### src/rtl/tdc_pattern_gen.sv
// Thermometer pattern generator for TDC delay-line calibration: drives a single
// 0->1 edge at a chosen tap, either once or swept over a range of positions.
module tdc_pattern_gen #(
    parameter  int NUM_DSP_PER_LINE = 16,
    localparam int LINE_W           = NUM_DSP_PER_LINE * 48
) (
    input  logic              i_clk,
    input  logic              i_rst_n,
    input  logic              i_start,
    input  logic              i_mode,
    input  logic              i_abort,
    input  logic [15:0]       i_pos_start,
    input  logic [15:0]       i_pos_end,
    input  logic [7:0]        i_hold,
    output logic [LINE_W-1:0] o_dout,
    output logic              o_valid,
    output logic [15:0]       o_pos,
    output logic              o_busy,
    output logic              o_done,
    output logic              o_err
);

    localparam logic [15:0] POS_MIN = 16'd2;
    localparam logic [15:0] POS_MAX = 16'(LINE_W - 2);

    typedef enum logic [2:0] {
        S_IDLE  = 3'd0,
        S_LOAD  = 3'd1,
        S_DRIVE = 3'd2,
        S_HOLD  = 3'd3,
        S_DONE  = 3'd4
    } state_t;

    state_t r_state;
    state_t w_state_next;

    logic              r_mode;
    logic [15:0]       r_pos_cur;
    logic [15:0]       r_pos_end;
    logic [7:0]        r_hold;
    logic [7:0]        r_hold_cnt;

    logic [LINE_W-1:0] r_dout;
    logic [15:0]       r_pos;
    logic              r_valid;
    logic              r_busy;
    logic              r_done;
    logic              r_err;

    logic              w_start_ok;
    logic [15:0]       w_pos_inc;
    state_t            w_step_next;
    logic [LINE_W-1:0] w_therm;

    logic [LINE_W-1:0] w_dout_next;
    logic [15:0]       w_pos_next;
    logic              w_valid_next;
    logic              w_busy_next;
    logic              w_done_next;
    logic              w_err_next;

    // Sweep end only matters in sweep mode; single mode ignores i_pos_end entirely.
    assign w_start_ok = (i_pos_start >= POS_MIN) && (i_pos_start <= POS_MAX) &&
                        (!i_mode || ((i_pos_start <= i_pos_end) && (i_pos_end <= POS_MAX)));

    assign w_pos_inc   = r_pos_cur + 16'd1;
    assign w_step_next = (r_mode && (w_pos_inc <= r_pos_end)) ? S_DRIVE : S_DONE;

    genvar gi;
    generate
        for (gi = 0; gi < LINE_W; gi++) begin : g_therm
            assign w_therm[gi] = (16'(gi) >= r_pos_cur);
        end
    endgenerate

    // State and run-context registers
    always_ff @(posedge i_clk or negedge i_rst_n) begin
        if (!i_rst_n) begin
            r_state    <= S_IDLE;
            r_mode     <= 1'b0;
            r_pos_cur  <= 16'd0;
            r_pos_end  <= 16'd0;
            r_hold     <= 8'd0;
            r_hold_cnt <= 8'd0;
        end else begin
            r_state <= w_state_next;
            if (i_abort) begin
                r_hold_cnt <= 8'd0;
            end else begin
                case (r_state)
                    S_IDLE: begin
                        if (i_start && w_start_ok) begin
                            r_mode    <= i_mode;
                            r_pos_cur <= i_pos_start;
                            r_pos_end <= i_pos_end;
                            r_hold    <= i_hold;
                        end
                    end
                    S_DRIVE: begin
                        if (r_hold == 8'd0) begin
                            r_pos_cur <= w_pos_inc;
                        end else begin
                            r_hold_cnt <= r_hold;
                        end
                    end
                    S_HOLD: begin
                        if (r_hold_cnt <= 8'd1) begin
                            r_pos_cur  <= w_pos_inc;
                            r_hold_cnt <= 8'd0;
                        end else begin
                            r_hold_cnt <= r_hold_cnt - 8'd1;
                        end
                    end
                    default: ;
                endcase
            end
        end
    end

    // Next-state logic
    always_comb begin
        w_state_next = r_state;
        if (i_abort) begin
            w_state_next = S_IDLE;
        end else begin
            case (r_state)
                S_IDLE: begin
                    if (i_start && w_start_ok) begin
                        w_state_next = S_LOAD;
                    end
                end
                S_LOAD:  w_state_next = S_DRIVE;
                S_DRIVE: w_state_next = (r_hold == 8'd0) ? w_step_next : S_HOLD;
                S_HOLD:  w_state_next = (r_hold_cnt <= 8'd1) ? w_step_next : S_HOLD;
                S_DONE:  w_state_next = S_IDLE;
                default: w_state_next = S_IDLE;
            endcase
        end
    end

    // Output decode; results are registered so the pattern lands one edge after DRIVE.
    always_comb begin
        w_dout_next  = r_dout;
        w_pos_next   = r_pos;
        w_valid_next = 1'b0;
        w_busy_next  = r_busy;
        w_done_next  = 1'b0;
        w_err_next   = 1'b0;
        if (i_abort) begin
            w_dout_next = '0;
            w_pos_next  = 16'd0;
            w_busy_next = 1'b0;
        end else begin
            case (r_state)
                S_IDLE: begin
                    w_dout_next = '0;
                    w_pos_next  = 16'd0;
                    w_busy_next = i_start && w_start_ok;
                    w_err_next  = i_start && !w_start_ok;
                end
                S_LOAD: begin
                    w_busy_next = 1'b1;
                end
                S_DRIVE: begin
                    w_dout_next  = w_therm;
                    w_pos_next   = r_pos_cur;
                    w_valid_next = 1'b1;
                    w_busy_next  = 1'b1;
                end
                S_HOLD: begin
                    w_busy_next = 1'b1;
                end
                S_DONE: begin
                    w_dout_next = '0;
                    w_pos_next  = 16'd0;
                    w_busy_next = 1'b0;
                    w_done_next = 1'b1;
                end
                default: begin
                    w_dout_next = '0;
                    w_pos_next  = 16'd0;
                    w_busy_next = 1'b0;
                end
            endcase
        end
    end

    always_ff @(posedge i_clk or negedge i_rst_n) begin
        if (!i_rst_n) begin
            r_dout  <= '0;
            r_pos   <= 16'd0;
            r_valid <= 1'b0;
            r_busy  <= 1'b0;
            r_done  <= 1'b0;
            r_err   <= 1'b0;
        end else begin
            r_dout  <= w_dout_next;
            r_pos   <= w_pos_next;
            r_valid <= w_valid_next;
            r_busy  <= w_busy_next;
            r_done  <= w_done_next;
            r_err   <= w_err_next;
        end
    end

    assign o_dout  = r_dout;
    assign o_pos   = r_pos;
    assign o_valid = r_valid;
    assign o_busy  = r_busy;
    assign o_done  = r_done;
    assign o_err   = r_err;

endmodule

### config.mk
export PLATFORM = asap7
export DESIGN_NAME = tdc_pattern_gen
export DESIGN_NICKNAME = d
export VERILOG_FILES = /design/src/rtl/tdc_pattern_gen.sv
export SDC_FILE = /design/constraint.sdc
export NUM_CORES = 2
export LEC_CHECK = 0
export BUFFER_PORTS_ARGS = -buffer_cell BUFx2_ASAP7_75t_R
export CAP_MARGIN = 30
export CELL_PAD_IN_SITES_DETAIL_PLACEMENT = 1
export CELL_PAD_IN_SITES_GLOBAL_PLACEMENT = 1
export CORE_MARGIN = 1
export CORE_UTILIZATION = 36
export CORNER = TC
export CTS_CLUSTER_DIAMETER = 20
export CTS_CLUSTER_SIZE = 40
export DETAILED_ROUTE_END_ITERATION = 10
export GPL_TIMING_DRIVEN = 0
export HOLD_SLACK_MARGIN = 10.0
export PLACE_DENSITY_LB_ADDON = 0.1
export SYNTH_ARGS = -nofsm -noshare
export SYNTH_HDL_FRONTEND = slang
export SYNTH_SLANG_ARGS = --single-unit
### constraint.sdc
# times in ps, capacitances in fF
create_clock -name i_clk -period 1170 [get_ports i_clk]
set_input_delay 175.5 -clock i_clk [delete_from_list [all_inputs] [get_ports i_clk]]
set_output_delay 175.5 -clock i_clk [all_outputs]
set_load 1 [all_outputs]
==> impl_table.tex <==
\begin{tabular}{lr}
\hline
Metric & Value \\
\hline
\multicolumn{2}{l}{\textbf{Route}} \\
\quad Router iterations before antenna repair & 4 \\
\quad Detailed-route via count & around 55000 \\
\quad Post-detailed-route via-to-cell ratio & approximately 9.2 \\
\quad Post-Route WL & 29.7 mm \\
\quad Per-cell routed wire length & around 5.0 um \\
\quad DRC violations left & 0 \\
\quad Detailed router's first-iteration violation count & 1947 \\
\quad Antenna Violating Nets Remaining & 0 \\
\multicolumn{2}{l}{\textbf{Flow run}} \\
\quad Number of maximum-capacitance constraint violations & 0 \\
\multicolumn{2}{l}{\textbf{Placed design}} \\
\quad Worst-case setup slack after placement & 545 ps \\
\quad Placer congestion estimate & about 0.66 \\
\quad Placed instance count & between 5000 and 6000 \\
\quad Detailed Place HPWL & about 23 mm \\
\quad Port Buffers & a little over 800 \\
\quad Area after detailed placement & approximately 700 sq um \\
\multicolumn{2}{l}{\textbf{STA}} \\
\quad Final critical delay including setup and external delays & roughly 560 ps \\
\quad Final-layout worst hold slack & $\sim$56 ps \\
\quad Unrepaired setup endpoints after global routing & false \\
\quad Layout Skew & between 20 and 25 ps \\
\quad Setup-failing EPs final & 0 \\
\quad Worst rel slew slack & 0.273 \\
\quad Final WS setup & about 610 ps \\
\quad Final clock period utilization by the worst path & 0.481 \\
\quad Sum of negative setup slack & 0 ps \\
\quad Final number of max-transition violations & 0 \\
\quad Final Hold Violating Endpoints & 0 \\
\quad Slew at the pin closest to its max-slew limit & about 230 ps \\
\quad Achievable frequency & roughly 1.8 GHz \\
\multicolumn{2}{l}{\textbf{Global routing}} \\
\quad First-pass GRT wire length & 37.8 mm \\
\quad Largest net degree at the start of global routing & 104 \\
\quad Combined global-route utilization of all metal layers & 0.189 \\
\quad Vias in the first global route & between 40000 and 50000 \\
\quad Global-route congestion overflow total & 0 \\
\multicolumn{2}{l}{\textbf{Synth}} \\
\quad Sequential cell area fraction in the yosys report & 0.543 \\
\quad Syn Inst Count & roughly 3900 \\
\quad Biggest area contributors in the synthesized netlist & DFFASRHQNx1\_ASAP7\_75t\_R, INVx1\_ASAP7\_75t\_R, AO21x1\_ASAP7\_75t\_R, AO32x1\_ASAP7\_75t\_R, BUFx2\_ASAP7\_75t\_R \\
\quad Area share of the largest cell type after synthesis & 0.543 \\
\quad Distinct cells, synth & between 40 and 50 \\
\quad Cell taking the most area after synthesis & DFFASRHQNx1\_ASAP7\_75t\_R \\
\quad Share of async-settable or async-resettable flops after synthesis & 1.00 \\
\quad Average cell area after synthesis & $\sim$0.15 sq um \\
\quad Post-synthesis register bit count & 840 \\
\quad Post-synthesis instance area & about 600 sq um \\
\quad Prevailing post-synth register cell & DFFASRHQNx1\_ASAP7\_75t\_R \\
\quad Number of warnings printed during yosys synthesis & 1 \\
\multicolumn{2}{l}{\textbf{Clock network}} \\
\quad Maximum level of the CTS H-tree & 1 \\
\quad Post-CTS sizing & 0 \\
\quad Setup repair bufs after CTS & 0 \\
\quad Clock tree from TritonCTS & built \\
\quad Hold buffer count at cts & 0 \\
\quad Clock-pin slew reported for the worst setup and hold paths after clock tree synthesis & about 36 ps \\
\quad Insertion delay of the later-clocked pin in the worst-skew pair & between 100 and 150 ps \\
\quad Clock tree sinks & 840 \\
\quad Maximum number of buffers from clock root to sink & 3 \\
\quad Master cell of the clock root buffer & BUFx8\_ASAP7\_75t\_R \\
\quad TritonCTS Buffers & 24 \\
\multicolumn{2}{l}{\textbf{Setup path}} \\
\quad Launch instance of the worst register-to-register path & r\_pos\_cur[12] \\
\quad Arrival time at the worst endpoint & about 660 ps \\
\quad Max stage delay on crit path & around 90 ps \\
\quad Setup slack on the worst flop-to-flop path & between 600 and 700 ps \\
\quad Critical path capture point type & flop \\
\quad Worst endpoint required time & approximately 1300 ps \\
\quad Most frequent cell on the critical path & BUFx2\_ASAP7\_75t\_R \\
\quad Cell family with the largest share of critical-path delay & simple AND/OR/NAND/NOR gates \\
\quad CP Cell Sequence & AND4x1, AND3x1, BUFx2, AND2x2, BUFx2, AND3x1, BUFx2, AND2x2, NOR2x1, AO21x1, NAND2x1 \\
\quad Worst setup path class & reg -> reg \\
\quad Type of element launching the critical path & flop \\
\quad Crit path max fanout & 10 \\
\quad Master of the slowest instance on the critical path & DFFASRHQNx1\_ASAP7\_75t\_R \\
\quad Buf+Inv Stages, Crit Path & 3 \\
\quad Capture point of the worst reg-to-reg path & o\_dout[688] \\
\quad FF-to-FF path depth & 11 \\
\multicolumn{2}{l}{\textbf{Min path}} \\
\quad Sink of the worst hold path & o\_dout[703] \\
\quad Worst hold path type & reg -> reg \\
\quad Worst min-delay path startpoint & o\_dout[703] \\
\quad Hold path cells & 1 \\
\multicolumn{2}{l}{\textbf{Floorplanning}} \\
\quad Number of primary I/O pins & around 830 \\
\quad Total number of placement rows & about 150 \\
\quad Area of the die & approximately 1800 sq um \\
\quad Height of the die & 42.4 um \\
\quad Floorplan die width & $\sim$42 um \\
\quad Effective utilization at floorplan & 0.362 \\
\quad CORE AREA & around 1600 sq um \\
\multicolumn{2}{l}{\textbf{Finish}} \\
\quad Area of all placed cells without fillers & between 700 and 800 sq um \\
\quad Final net count & approximately 5600 \\
\quad Layout Cells excl Fill & around 6000 \\
\quad Fraction of layout cells with a size suffix above 1 & 0.302 \\
\quad Most used cells in the layout excluding fill and tap cells & BUFx2\_ASAP7\_75t\_R, INVx1\_ASAP7\_75t\_R, DFFASRHQNx1\_ASAP7\_75t\_R, TIEHIx1\_ASAP7\_75t\_R, AO21x1\_ASAP7\_75t\_R \\
\quad Area delta synth->final & 20.5\% \\
\quad Final standard cell utilization of the core & 0.436 \\
\quad Diodes inserted & 0 \\
\quad Most common library cell in the layout ignoring fill and taps & BUFx2\_ASAP7\_75t\_R \\
\multicolumn{2}{l}{\textbf{Power and ir drop}} \\
\quad Switching share of power & 0.409 \\
\quad Clk network pwr share & 0.364 \\
\quad Peak VDD IR & around 1300 uV \\
\quad Comb pwr share & 0.221 \\
\quad NetSw & around 0.46 mW \\
\quad Part of the total power dissipated in sequential elements & 0.415 \\
\quad P\_int & approximately 0.67 mW \\
\quad Cell area power density & approximately 1600 nW/um\^{}2 \\
\quad Total Power & 1.13 mW \\
\quad Static leakage power & around 560 nW \\
\multicolumn{2}{l}{\textbf{Outcome}} \\
\quad Status & completed \\
\hline
\end{tabular}
power by group through the flow:
stage               clock, mW  sequential (mW)  combinational (mW)
finish                  0.413            0.470               0.250
global route            0.427            0.470               0.250
CTS                     0.409            0.471               0.239
detailed placement          0            0.487               0.239
global placement            0            0.488               0.233
floorplan                   0            0.486               0.146
cell families (layout without fill, tap and decap cells):
| kind of cell | Yosys count | in the layout | share of synthesized area |
|---|---|---|---|
| simple gates | 442 | 442 | 0.0685 |
| compound gates | 1355 | 1355 | 0.270 |
| buf+inv | 1215 | 2081 | 0.109 |
| fa+ha+maj | 2 | 2 | 0.000448 |
| flops | 840 | 840 | 0.543 |
| xor+xnor | 31 | 31 | 0.00848 |
| other cells | 1 | 840 | 0.0000746 |
layer usage:
layer | track usage | vias up | wire length [um]
M7 | 0.00218 | - | 40
M6 | 0.00113 | 6 | 61
M5 | 0.0486 | 74 | 1330
M4 | 0.0977 | 992 | 4720
M3 | 0.383 | 6007 | 14100
M2 | 0.397 | 31900 | 9370
M1 | - | 15900 | -
worst register-to-register path, stage delays in order (launching register included):
cell and delay, ps:
DFFASRHQNx1_ASAP7_75t_R 90, AND4x1_ASAP7_75t_R 57, AND3x1_ASAP7_75t_R 30, BUFx2_ASAP7_75t_R 40, AND2x2_ASAP7_75t_R 37, BUFx2_ASAP7_75t_R 48, AND3x1_ASAP7_75t_R 35, BUFx2_ASAP7_75t_R 37
AND2x2_ASAP7_75t_R 62, NOR2x1_ASAP7_75t_R 47, AO21x1_ASAP7_75t_R 47, NAND2x1_ASAP7_75t_R 17
sequential cells by signal, indices dropped and copies added, names as in the netlist:
| register | count |
|---|---|
| r_hold | 8 |
| r_pos_cur | 16 |
| o_busy | 1 |
| o_valid | 1 |
| o_err | 1 |
| o_done | 1 |
| r_state | 3 |
| r_hold_cnt | 8 |
| r_pos_end | 16 |
| r_mode | 1 |
| o_dout | 768 |
| o_pos | 16 |
cell type report:
type	instances	area, sq um
Tap cell	373	10.9
Tie cell	840	36.7
Multi-Input combinational cell	1830	204
Sequential cell	840	318
Timing Repair Buffer	841	65.1
Inverter	853	37.3
Buffer	362	26.5
Clock buffer	25	7.58
Fill cell	10400	914
cells in the mapped netlist, types with 46 or more instances:
cell type / number
AO21x1_ASAP7_75t_R: 382
AO222x2_ASAP7_75t_R: 79
BUFx2_ASAP7_75t_R: 357
AO32x1_ASAP7_75t_R: 269
OAI22x1_ASAP7_75t_R: 56
AND3x1_ASAP7_75t_R: 65
OAI21x1_ASAP7_75t_R: 92
AOI21x1_ASAP7_75t_R: 46
OR3x1_ASAP7_75t_R: 73
AO221x1_ASAP7_75t_R: 172
OR2x2_ASAP7_75t_R: 57
DFFASRHQNx1_ASAP7_75t_R: 840
OA21x2_ASAP7_75t_R: 164
INVx1_ASAP7_75t_R: 853
AND2x2_ASAP7_75t_R: 80
NAND2x1_ASAP7_75t_R: 73
worst max-delay path by stage:
stage                         startpoint            to  slack [ps]  cells after the start
after floorplan           i_pos_start[8]  r_pos_cur[4]         683                     10
after global placement           i_rst_n   o_dout[454]        -752                      1
after detailed placement         i_abort   o_dout[687]         545                     12
after CTS                     r_state[1]   o_dout[687]         619                     11
after global routing       r_pos_cur[12]   o_dout[688]         602                     11
final                      r_pos_cur[12]   o_dout[688]         607                     11
(Power assumes the default switching activity.)
